===== config.mk =====
export PLATFORM = ihp-sg13g2
export DESIGN_NAME = neuron_loader
export DESIGN_NICKNAME = d
export VERILOG_FILES = /design/src/rtl/neuron_loader.sv
export SDC_FILE = /design/constraint.sdc
export NUM_CORES = 1
export LEC_CHECK = 0
export ABC_AREA = 0
export CORE_ASPECT_RATIO = 0.75
export CORE_MARGIN = 25
export CORE_UTILIZATION = 61
export DETAILED_ROUTE_END_ITERATION = 6
export DONT_BUFFER_PORTS = 1
export PLACE_DENSITY_LB_ADDON = 0.15
export SLEW_MARGIN = 20
export SYNTH_ARGS = -nofsm -noshare
export SYNTH_HDL_FRONTEND = slang
export SYNTH_SLANG_ARGS = --single-unit

===== constraint.sdc =====
create_clock -name clk -period 1.5 [get_ports clk]
set_clock_uncertainty 0.05 [all_clocks]
set_input_delay 0.075 -clock clk [delete_from_list [all_inputs] [get_ports clk]]
set_output_delay 0.075 -clock clk [all_outputs]
set_load 0.01 [all_outputs]

===== src/rtl/neuron_loader.sv =====
// Byte-serial loader: packets fill shadow registers, and a STEP header commits them to the neuron outputs.
// Latency: the outputs and ce change on the edge that accepts the STEP header. ce stays high for one cycle.
// Backpressure: in_ready is 0 during reset and during the one-cycle STEP state. The sender holds the byte.
// Ports: in_data/in_valid/in_ready form the byte stream. w, x, shift, minus_teta, BN_factor and BN_addend
//        are the committed neuron parameters. ce is the one-cycle step enable. err is the sticky bad-header flag.
module neuron_loader #(
  parameter int n_stage = 4
) (
  input  logic                 clk,
  input  logic                 rst_n,
  input  logic [7:0]           in_data,
  input  logic                 in_valid,
  output logic                 in_ready,
  output logic [2**n_stage-1:0] w,
  output logic [2**n_stage-1:0] x,
  output logic [2:0]           shift,
  output logic [n_stage+1:0]   minus_teta,
  output logic [3:0]           BN_factor,
  output logic [n_stage+1:0]   BN_addend,
  output logic                 ce,
  output logic                 err
);

  localparam int N  = 2**n_stage;
  localparam int NB = 2**(n_stage-3);
  // The counter is kept at least one bit wide so that the n_stage=3 case (one byte per vector) stays legal.
  localparam int CW = (n_stage > 3) ? (n_stage - 3) : 1;

  localparam logic [2:0] ID_W     = 3'd0;
  localparam logic [2:0] ID_X     = 3'd1;
  localparam logic [2:0] ID_CFG   = 3'd2;
  localparam logic [2:0] ID_TETA  = 3'd3;
  localparam logic [2:0] ID_BNADD = 3'd4;
  localparam logic [2:0] ID_STEP  = 3'd5;

  typedef enum logic [1:0] {
    S_HDR,
    S_PAYLOAD,
    S_STEP
  } state_t;

  state_t          state;
  logic [2:0]      id_q;
  logic [CW-1:0]   cnt;

  logic [N-1:0]       w_sh;
  logic [N-1:0]       x_sh;
  logic [2:0]         shift_sh;
  logic [3:0]         bnf_sh;
  logic [n_stage+1:0] teta_sh;
  logic [n_stage+1:0] bna_sh;

  logic xfer;
  logic last_byte;

  // in_ready is decoded from the state so that it is high in the first cycle after reset.
  assign in_ready  = rst_n && (state != S_STEP);
  assign xfer      = in_valid && in_ready;
  // Only the vector packets span several bytes. All other payloads are a single byte.
  assign last_byte = ((id_q != ID_W) && (id_q != ID_X)) || (cnt == CW'(NB - 1));

  always_ff @(posedge clk) begin
    if (!rst_n) begin
      state      <= S_HDR;
      id_q       <= '0;
      cnt        <= '0;
      w_sh       <= '0;
      x_sh       <= '0;
      shift_sh   <= '0;
      bnf_sh     <= '0;
      teta_sh    <= '0;
      bna_sh     <= '0;
      w          <= '0;
      x          <= '0;
      shift      <= '0;
      minus_teta <= '0;
      BN_factor  <= '0;
      BN_addend  <= '0;
      ce         <= 1'b0;
      err        <= 1'b0;
    end else begin
      ce <= 1'b0;
      case (state)
        S_HDR: begin
          if (xfer) begin
            case (in_data[2:0])
              ID_W, ID_X, ID_CFG, ID_TETA, ID_BNADD: begin
                id_q  <= in_data[2:0];
                cnt   <= '0;
                state <= S_PAYLOAD;
              end
              ID_STEP: begin
                // Commit on the accepting edge so that the outputs and ce line up in the STEP cycle.
                w          <= w_sh;
                x          <= x_sh;
                shift      <= shift_sh;
                minus_teta <= teta_sh;
                BN_factor  <= bnf_sh;
                BN_addend  <= bna_sh;
                ce         <= 1'b1;
                state      <= S_STEP;
              end
              default: err <= 1'b1;
            endcase
          end
        end
        S_PAYLOAD: begin
          if (xfer) begin
            case (id_q)
              ID_W:     w_sh[{cnt, 3'b000} +: 8] <= in_data;
              ID_X:     x_sh[{cnt, 3'b000} +: 8] <= in_data;
              ID_CFG: begin
                shift_sh <= in_data[2:0];
                bnf_sh   <= in_data[7:4];
              end
              ID_TETA:  teta_sh <= in_data[n_stage+1:0];
              ID_BNADD: bna_sh  <= in_data[n_stage+1:0];
              default: ;
            endcase
            cnt <= cnt + 1'b1;
            if (last_byte) begin
              state <= S_HDR;
            end
          end
        end
        S_STEP:  state <= S_HDR;
        default: state <= S_HDR;
      endcase
    end
  end

endmodule

== Yosys cells after proc, flatten, opt, wreduce, memory -nomap -nowiden ==
Cells that the tools add are included.

* Register bits: 110
* Input port bits: 11
* Word-level logic and storage cells: 73

* $add $sub $neg: 2
* Equality and inequality tests: 17
* Shift-type cells: 2
* Muxes and demuxes: 12
* Bitwise logic cells: 1
* Reductions and logical operators: 22

{| class="wikitable"
|+ Operators with widths
! kind !! number
|-
| bitwise mux 16 bit || 2
|-
| AND reduction 3 bit || 9
|-
| variable shift 8 x 6 -> 16 bit, first input constant || 1
|-
| variable part select 8 x 6 -> 16 bit || 1
|-
| == test 3 x 2 -> 1 bit, second input constant || 4
|-
| != test 2 bit, second input constant || 5
|-
| == test 3 bit, second input constant || 3
|-
| case mux 2 bit (2 select lines) || 2
|-
| AND reduction 4 bit || 2
|-
| == test 3 x 1 -> 1 bit, second input constant || 2
|-
| logical NOT 3 bit || 2
|-
| 2-to-1 mux 2 bit || 3
|-
| negator 4 -> 6 bit || 1
|-
| OR reduction 6 bit || 1
|-
| OR reduction 5 bit || 1
|-
| 2-to-1 mux 1 bit || 4
|-
| logical AND 1 bit || 3
|-
| != test 3 x 1 -> 1 bit, second input constant || 1
|-
| != test 3 bit, second input constant || 1
|-
| nonzero test 3 bit || 1
|-
| == test 2 x 1 -> 1 bit, second input constant || 1
|-
| logical NOT 2 bit || 1
|-
| case mux 1 bit (2 select lines) || 1
|-
| nonzero test 2 bit || 1
|-
| 3 further kinds || 3
|}

== Logic depth before layout (Yosys ltp) ==
Gate-level depths: netlist of the first run.

* Word-level depth: 6
* Depth in mapped cells: 6

== Worst setup path after synthesis of the first run ==
OpenSTA, ideal clock, no wires.

* Path kind: register to register
* Start point: register state[1]
* End point: register bna_sh[2]
* Library setup time: 0.122 ns
* Data arrival time: 0.904 ns
* Data required time: 1.328 ns
* Setup slack: 0.424 ns
* Stages on the path, launching flop included: 5
* Clock period less this slack: 1.076 ns
* Cell sequence: dfrbpq_1 -> nand3b_1 -> buf_4 -> nor4_2 -> mux2_1

* Cells in the longest elaborated chain, start to end: 4

{| class="wikitable"
|+ RTL lines
! what !! line !! RTL
|-
| from (decl) || 42 || <nowiki>state_t state;</nowiki>
|-
| from (signal assigned) || 64 || <nowiki>state <= S_HDR;</nowiki>
|-
| from (signal assigned) || 90 || <nowiki>state <= S_PAYLOAD;</nowiki>
|-
| from (signal assigned) || 101 || <nowiki>state <= S_STEP;</nowiki>
|-
| != test 2 bit || 57 || <nowiki>assign in_ready = rst_n && (state != S_STEP);</nowiki>
|-
| logical AND 1 bit || 57 ||
|-
| logical AND 1 bit || 58 || <nowiki>assign xfer = in_valid && in_ready;</nowiki>
|-
| AND reduction 3 bit (no source line) (*) || n/a ||
|-
| to (signal assigned) || 117 || <nowiki>ID_BNADD: bna_sh <= in_data[n_stage+1:0];</nowiki>
|-
| to (decl) || 51 || <nowiki>logic [n_stage+1:0] bna_sh;</nowiki>
|}

Every way passes the cells marked *; elsewhere a longest branch is shown, timed or not.
A chain may end at the register's enable or synchronous reset.

== Worst setup path in the final report of the first run ==
* Start point: input port in_data[0]
* End point: register id_q[0]

* Cells in the longest elaborated chain, start to end: 3

{| class="wikitable"
|+ RTL lines
! what !! line !! RTL
|-
| from (decl) || 11 || <nowiki>input logic [7:0] in_data,</nowiki>
|-
| == test 3 x 1 -> 1 bit, or another cell as far along || 86 || <nowiki>case (in_data[2:0])</nowiki>
|-
| OR reduction 5 bit || n/a ||
|-
| AND reduction 3 bit (no source line) || n/a ||
|-
| to (signal assigned) || 88 || <nowiki>id_q <= in_data[2:0];</nowiki>
|-
| to (decl) || 43 || <nowiki>logic [2:0] id_q;</nowiki>
|}

Parallel ways exist; a longest one is shown, timed or not.

==> results of run 1 <==
==> worst max-delay path: cells and delay by family <==
family / cells / cell delay [ns]
buffers and inverters: 4 / 1.36
AOI/OAI and AO/OA: 2 / 0.14
==> layout by cell type (no fill, tap or decap), drive strengths merged, types with 2 or more instances in the layout <==
cell,instances
buf,55
and2,109
mux2,103
nor4,7
nand2,4
a21oi,5
or4,3
nand4,2
tiehi,110
inv,10
dlygate4sd3,42
nand2b,4
nand3b,2
nor2,2
o21ai,3
nor3,3
antennanp,2
dfrbpq,110
a221oi,3
==> metrics by stage <==
stage           util  std cells  hold slack, ns  area, sq um   TNS, ns
6_report       0.790        582          0.0235        11300         0
5_1_grt        0.789        580         0.00682        11300  -0.00172
4_1_cts        0.777        560          0.0132        11100         0
3_5_place_dp   0.676        499           0.114         9670         0
3_3_place_gp   0.676        499           0.119         9670         0
2_1_floorplan      -        513           0.128         9840         0
==> cell type report <==
type,instances,area (sq um),area share
clock inverters,2,10.9,0.000963
diodes,2,10.9,0.000963
clock buffers,17,749,0.0663
inverters,8,43.5,0.00385
tie cells,110,798,0.0706
multi-input cells,253,3300,0.292
flip-flops and latches,110,5390,0.477
repair buffers,80,1000,0.0886
==> power by group through the flow <==
| stage | clock network [mW] | registers, mW | logic (mW) |
|---|---|---|---|
| 2_1_floorplan | 0 | 4.04 | 0.122 |
| 3_3_place_gp | 0 | 4.04 | 0.0976 |
| 3_5_place_dp | 0 | 4.04 | 0.100 |
| 4_1_cts | 2.45 | 4.00 | 0.175 |
| 5_1_grt | 2.56 | 4.00 | 0.225 |
| 6_report | 2.42 | 4.01 | 0.204 |
==> cell families (layout without fill, tap and decap cells) <==
logic type | Yosys count | in the layout
and+or+nand+nor | 138 | 138
AOI/OAI and AO/OA | 12 | 12
muxes | 103 | 103
DFF | 110 | 110
other | 1 | 112
buffers and inverters | 40 | 107
==> metal layers <==
layer,vias to the layer above,part of all wire
Metal4,0,0.032
Metal5,-,0
Metal3,92,0.44
Metal1,1694,-
Metal2,1473,0.53
==> synthesized netlist by cell type, types with 2 or more instances <==
cell type,count
dfrbpq_1,110
buf_1,17
nand2_1,4
o21ai_1,3
a221oi_1,3
nor4_1,5
nand4_1,2
inv_1,8
nand3b_1,2
buf_4,6
or4_1,3
and2_1,109
mux2_1,103
nand2b_1,4
nor4_2,2
nor2_1,2
buf_2,8
nor3_1,3
a21oi_1,5
==> path summary, 6_finish.rpt <==
kind / from / end / slack (ns) / depth (start not counted)
worst max-delay path: in_data[0] / id_q[0] / 0.05 / 6
worst min-delay path: in_data[5] / x_sh[13] / 0.02 / 2
worst max register to register: state[1] / teta_sh[5] / 0.06 / 5
worst min register to register: teta_sh[3] / minus_teta[3] / 0.26 / 1
==> timing repair <==
item	in CTS	in global routing
endpoints found under the hold margin	95	0
resized for setup	0	7
endpoints found under the setup margin	0	5
setup buffers	0	2
hold buffers	42	0
==> state kept, by name (all words and copies together) (netlist names), 6 cells and up <==
name        cells
w              16
w_sh           16
x              16
x_sh           16
BN_addend       6
bna_sh          6
minus_teta      6
teta_sh         6
==> metrics.txt, run 1 <==
post-synth top area share 0.596; Pleak between 200 and 300 nW; Crit path largest cell delay 0.43 ns; Layout area overhead 24.9%; Core ar. 0.0143 sq mm; 1st-iter DRT viols 239; Comb pwr share 0.031; Metal4 wire length around 550 microns; leading area contributor after synthesis dfrbpq_1; FF+latch count, synth between 100 and 150; antenna-violating nets left 0; Nets just under 600; Finish-stage setup viols 0; GRT busiest layer Metal2; Initial Utilization 0.632; Cell Pwr Density around 590 mW/mm^2; grt Metal3 use 0.118; grt Metal2 use 0.194; fraction of the mapped netlist area in compound gates 0.0142; GRT Residual Overflow 0; CP Class in -> reg; layout cell share with drive strength beyond 1 0.0466; fmax 689 MHz; Syn Area/Cell ~22 sq um; vias in the first global route 3351; I/O Buffers 0; Distinct cells, synth 24; CTS tree built; Seq pwr share 0.604; Hold Vio Cnt, Final 0; sequential share of the synthesized area 0.596; status finished, violations left; Critical Path AT 1.58 ns; dpl hpwl 10200 microns; initial antenna violation count 0; area of the die approximately 0.030 sq mm; post-synthesis simple-gate area fraction 0.144; clock buffer depth 2; routed wl Metal3 7500 microns; dpl ws between 0.1 and 0.15 ns; most frequent cell on the critical path dlygate4sd3_1; failing checks max-fanout violations; grt Metal4 use 0.00122; critical path's slowest cell dlygate4sd3_1; max-cap check violation count 0; maximum VDD drop a little over 8 mV; CP max FO 8; sw frac 0.144; # IOs 65; H-tree depth 4; Clock Sinks 110; largest net degree at the start of global routing 58; mux contribution to synthesized area 0.207; fillcell total around 530; Clock Latency Late Sink 0.30 ns; largest family of logic cells by synthesized area multiplexers; DRC Markers 0; Hold Path Class in -> reg; Vias 3259; Die H 155 microns; Post-Syn Instances between 400 and 500; GRT Overall Usage 0.0759; Slew @ Worst Pin 0.289 ns; CP startpoint kind primary input; Mapped Area 0.00905 sq mm; Metal2 wire length 9150 microns; WL per Instance ~30 microns; Max-slew headroom 0.885; CP Cell Sequence dlygate4sd3_1 -> buf_8 -> o21ai_1 -> dlygate4sd3_1 -> a221oi_1 -> dlygate4sd3_1; clk root buf buf_8; CP required between 1.5 and 2 ns; Net Sw Power 0.953 mW; Final Power ~6.6 mW; final wirelength 17200 microns; first-pass GRT wire length 24700 microns; max-fanout violation count 1; drt pass-1 iters 4; Main synth FF type dfrbpq_1; final max-slew violation count 0; Clk pwr share 0.365; Internal Power roughly 5.7 mW; Warnings, synthesis 1; post-DR vias/cell between 5 and 6; Critical Path End Type flop; CTS clk-pin slew, worst paths ~0.030 ns; Synth area leaders dfrbpq_1 60%, mux2_1 21%, and2_1 11%, buf_1 1.4%, buf_4 0.96%; gpl congestion between 0.4 and 0.5; fin crit share 0.967; Die W around 190 microns; row count 27; Tmin final approximately 1.5 ns; Tapcells 0; post-synthesis xor/xnor area fraction 0; CTS Buf Count 17; worst setup margin just under 0.05 ns
Note: power is estimated with default switching activity, not from simulation.
==> inputs of run 2 (changes only) <==
--- a/config.mk
+++ b/config.mk
@@ -8,10 +8,10 @@
 export ABC_AREA = 0
 export CORE_ASPECT_RATIO = 0.75
 export CORE_MARGIN = 25
-export CORE_UTILIZATION = 61
+export CORE_UTILIZATION = 50
 export DETAILED_ROUTE_END_ITERATION = 6
 export DONT_BUFFER_PORTS = 1
-export PLACE_DENSITY_LB_ADDON = 0.15
+export PLACE_DENSITY = 0.68
 export SLEW_MARGIN = 20
 export SYNTH_ARGS = -nofsm -noshare
 export SYNTH_HDL_FRONTEND = slang
==> metrics.txt, run 2 (synthesis gave the netlist of run 1 again) <==
Tapcells 0 (unchanged); gpl congestion 0.505 (+1.6%); WP buf/inv 4 (unchanged); setup repair bufs after CTS 0 (unchanged); critical path's slowest cell dlygate4sd3_1; DRC Markers 0 (unchanged); GRT Residual Overflow 0 (unchanged); WL per Instance 29.9 microns (+1.1%); Pleak 472 nW (+72%); CP startpoint kind primary input; CP max FO 8 (unchanged); Layout Cells excl Fill 559 (-4.0%); RSZ-0062 raised after global routing no; Tmin final 1.46 ns (+0.0129 ns); max-fanout violation count 2 (+1); maximum VDD drop 17.9 mV (+120%); Core ar. 0.0175 sq mm (+23%); first-pass GRT wire length 24400 microns (-1.4%); Layout area overhead 22.3%; # IOs 65 (unchanged); Die H 166 microns (+7.1%); max-cap check violation count 0 (unchanged); most frequent cell on the critical path dlygate4sd3_1; fin crit share 0.976 (+0.00860); Max-slew headroom 0.887 (+0.00274); vias in the first global route 3298 (-1.6%); dpl ws 0.0708 ns (-0.0781 ns); Hold Path Class in -> reg; failing checks negative hold slack, max-fanout violations; Cell Pwr Density 597 mW/mm^2 (+1.8%); H-tree depth 4 (unchanged); row count 30 (+11%); CP required 1.63 ns (about the same); antenna-violating nets left 0 (unchanged); Nets 570 (-3.6%); post-DR vias/cell 5.64 (+0.76%); layout cell share with drive strength beyond 1 0.0555 (+0.00890); CTS clk-pin slew, worst paths 0.03 ns (about the same); Vias 3154 (-3.2%); CTS Buf Count 17 (unchanged); cell count after placement 497 (-0.40%); ANT cells 0 (-2); Top delay family on crit path buffers and inverters; clk root buf buf_8; Critical Path End Type flop; most frequent cells in the layout 110 x dfrbpq_1, 110 x tiehi, 109 x and2_1, 103 x mux2_1, 35 x dlygate4sd3_1; Clock Sinks 110 (unchanged); setup_tns 0 ns (unchanged); Crit path largest cell delay 0.40 ns (-0.03 ns); Clock Latency Late Sink 0.30 ns (about the same); Finish-stage setup viols 0 (unchanged); clock buffer depth 2 (unchanged); CP Class in -> reg; largest net degree at the start of global routing 91 (+57%); CP Cell Sequence dlygate4sd3_1 -> buf_2 -> o21ai_1 -> dlygate4sd3_1 -> a221oi_1 -> dlygate4sd3_1; final wirelength 16700 microns (-2.9%); final max-slew violation count 0 (unchanged); Die W 205 microns (+7.7%); CTS tree built; drt pass-1 iters 4 (unchanged); 1st-iter DRT viols 218 (-8.8%); Final Power 6.60 mW (-0.35%); GRT Overall Usage 0.0641 (-0.0118); initial antenna violation count 0 (unchanged); status finished, violations left; Slew @ Worst Pin 0.282 ns (-0.00688 ns); Hold Vio Cnt, Final 50 (+50); worst setup margin 0.0361 ns (-0.0129 ns); Critical Path AT 1.60 ns (+0.02 ns); fmax 683 MHz (-0.88%); Initial Utilization 0.516 (-0.116); Worst Hold Slack -0.0457 ns (-0.0692 ns); area of the die 0.0342 sq mm (+15%); dpl hpwl 10700 microns (+4.4%); I/O Buffers 0 (unchanged)
[run 2: changes by cell type in the layout (fill, tap and decap cells not counted), sizes merged]
cell,previous run,this run
buf,55,41
antennanp,2,0
dlygate4sd3,42,35
[run 2: worst paths after layout]
| kind | start | end | slack [ns] | depth (start not counted) |
|---|---|---|---|---|
| worst max-delay path | in_data[0] | id_q[0] | 0.04 | 6 |
| worst min-delay path | rst_n | x[5] | -0.05 | 2 |
| worst max register to register | id_q[0] | id_q[0] | 0.10 | 4 |
| worst min register to register | bnf_sh[2] | BN_factor[2] | 0.26 | 1 |
[run 2: through the flow]
stage / hold slack, ns / area, sq um / utilization
after CTS: 0.00147 / 11000 / 0.625
after global routing: 0.00447 / 11100 / 0.631
after detailed placement: 0.107 / 9660 / 0.551
final: -0.0457 / 11100 / 0.631
after global placement: 0.115 / 9660 / 0.551
after floorplan: 0.128 / 9840 / -
[run 2: timing repair]
| item | in CTS | in global routing |
|---|---|---|
| hold endpoints to repair | 73 | 5 |
| gates resized for setup | 0 | 5 |
| hold buffers | 33 | 2 |
| endpoints found under the setup margin | 0 | 12 |
[run 2: final cells by class]
class	instances	area, sq um
fillers	871	6460
tie cells	110	798
clock buffers	17	749
flip-flops and latches	110	5390
inverters	8	43.5
repair buffers	59	773
multi-input cells	253	3300
clock inverters	2	10.9
[run 2: layer usage]
layer | wire [microns] | GRT usage | up-vias
Metal1 | - | - | 1647
Metal2 | 8420 | 0.150 | 1422
Metal3 | 7770 | 0.109 | 85
Metal4 | 517 | 0.00178 | 0
Metal5 | 0 | 0 | -
[run 2: power by group]
group          switching (mW)  internal (mW)
Clock                   0.821           1.60
Sequential             0.0117           3.99
Combinational           0.107         0.0700
==> inputs of run 3 (changes only) <==
--- a/config.mk
+++ b/config.mk
@@ -6,12 +6,14 @@
 export NUM_CORES = 1
 export LEC_CHECK = 0
 export ABC_AREA = 0
+export CELL_PAD_IN_SITES_DETAIL_PLACEMENT = 1
+export CELL_PAD_IN_SITES_GLOBAL_PLACEMENT = 2
 export CORE_ASPECT_RATIO = 0.75
 export CORE_MARGIN = 25
-export CORE_UTILIZATION = 50
+export CORE_UTILIZATION = 45
 export DETAILED_ROUTE_END_ITERATION = 6
 export DONT_BUFFER_PORTS = 1
-export PLACE_DENSITY = 0.68
+export PLACE_DENSITY_LB_ADDON = 0.1
 export SLEW_MARGIN = 20
 export SYNTH_ARGS = -nofsm -noshare
 export SYNTH_HDL_FRONTEND = slang
==> metrics.txt, run 3 (synthesis gave the netlist of run 1 again) <==
status finished, violations left; failing checks max-fanout violations; max-fanout violation count 1 (-1); dpl hpwl 11400 microns (+6.6%); GRT Overall Usage 0.0697 (+0.00556); worst setup margin 0.0617 ns (+0.0255 ns); post-DR vias/cell 5.60 (-0.72%); Finish-stage setup viols 0 (unchanged); Critical Path End Type flop; CP startpoint kind flop; CP Class reg -> reg; CP max FO 7 (-1); initial antenna violation count 0 (unchanged); Initial Utilization 0.458 (-0.0579); final wirelength 18900 microns (+13%); clock buffer depth 2 (unchanged); clk root buf buf_8; max-cap check violation count 0 (unchanged); layout cell share with drive strength beyond 1 0.0520 (-0.00346); # IOs 65 (unchanged); Slew @ Worst Pin 0.306 ns (+0.0241 ns); Clock Latency Late Sink 0.29 ns (about the same); Max-slew headroom 0.878 (-0.00961); I/O Buffers 0 (unchanged); area of the die 0.0369 sq mm (+8.0%); CTS tree built; setup_tns 0 ns (unchanged); most frequent cells in the layout 110 x dfrbpq_1, 110 x tiehi, 109 x and2_1, 103 x mux2_1, 44 x dlygate4sd3_1; Layout area overhead 24.6%; Tapcells 0 (unchanged); DRC Markers 0 (unchanged); CP required 1.59 ns (-0.04 ns); ANT cells 0 (unchanged); Nets 588 (+3.2%); maximum VDD drop 11.9 mV (-33%); row count 32 (+6.7%); Cell Pwr Density 588 mW/mm^2 (-1.6%); fmax 695 MHz (+1.8%); largest net degree at the start of global routing 37 (-59%); fillcell total 1182 (+36%); RSZ-0062 raised after global routing no; 1st-iter DRT viols 112 (-49%); Hold Path Class in -> reg; dpl ws 0.146 ns (+0.0754 ns); Core ar. 0.0197 sq mm (+13%); cell count after placement 501 (+0.80%); Pleak 554 nW (+17%); Critical Path AT 1.52 ns (-0.08 ns); Hold Vio Cnt, Final 0 (-100%); GRT Residual Overflow 0 (unchanged); first-pass GRT wire length 27700 microns (+14%); Clock Sinks 110 (unchanged); Die W 214 microns (+4.1%); vias in the first global route 3512 (+6.5%); Final Power 6.62 mW (+0.26%); Die H 173 microns (+3.8%); antenna-violating nets left 0 (unchanged); Tmin final 1.44 ns (-0.0255 ns); Multi-input gate area 0.00330 sq mm (unchanged); setup repair bufs after CTS 0 (unchanged); CTS clk-pin slew, worst paths 0.03 ns (about the same); WL per Instance 32.8 microns (+9.9%); register area 0.00539 sq mm (unchanged); fin crit share 0.959 (-0.0170); H-tree depth 4 (unchanged); gpl congestion 0.490 (-3.0%); CTS Buf Count 17 (unchanged); Vias 3232 (+2.5%); Layout Cells excl Fill 577 (+3.2%); final max-slew violation count 0 (unchanged); drt pass-1 iters 4 (unchanged)
run 3: changes by cell type in the layout (fill, tap and decap cells not counted):
cell,delta
dlygate4sd3_1,+9
buf_1,+10
buf_4,-1
run 3: final timing paths:
path	slack (ns)	start	endpoint	depth (start not counted)
min reg2reg	0.26	w_sh[3]	w[3]	1
max reg2reg	0.06	state[0]	id_q[2]	5
min	0.003	in_data[5]	bnf_sh[1]	2
max	0.06	state[0]	id_q[2]	5
run 3: stage by stage:
step	area [sq um]	hold WS, ns	utilization
finish	11300	0.00323	0.571
global route	11300	0.00466	0.571
CTS	11200	0.000803	0.566
detailed placement	9690	0.106	0.491
global placement	9690	0.106	0.491
floorplan	9840	0.128	-
run 3: where the power goes:
| part | switching [mW] | internal, mW | total [mW] |
|---|---|---|---|
| registers | 0.0130 | 3.99 | 4.01 |
| clock network | 0.811 | 1.60 | 2.41 |
| logic | 0.126 | 0.0769 | 0.203 |
run 3: cell type report:
type,count,share of cell area
clock inverters,2,0.000966
tie cells,110,0.0708
flip-flops and latches,110,0.478
clock buffers,17,0.0665
repair buffers,77,0.0868
inverters,8,0.00386
multi-input cells,253,0.293
run 3: per-layer routing:
metal	GRT usage	routed length, microns	share of wire	up-vias
Metal5	0	25	0.0013	-
Metal4	0.00318	396	0.021	3
Metal1	-	-	-	1687
Metal3	0.111	8420	0.44	42
Metal2	0.172	10100	0.53	1500
run 3: critical path, stage by stage (launching register included):
cell	delay, ns
dfrbpq_1	0.25
buf_1	0.12
inv_1	0.11
nand4_1	0.15
dlygate4sd3_1	0.43
a221oi_1	0.16
run 3: repair_timing:
| action | CTS | global route |
|---|---|---|
| hold buffers | 44 | 0 |
| gates resized for setup | 0 | 4 |
| hold endpoints to repair | 70 | 0 |
| setup endpoints to repair | 0 | 3 |
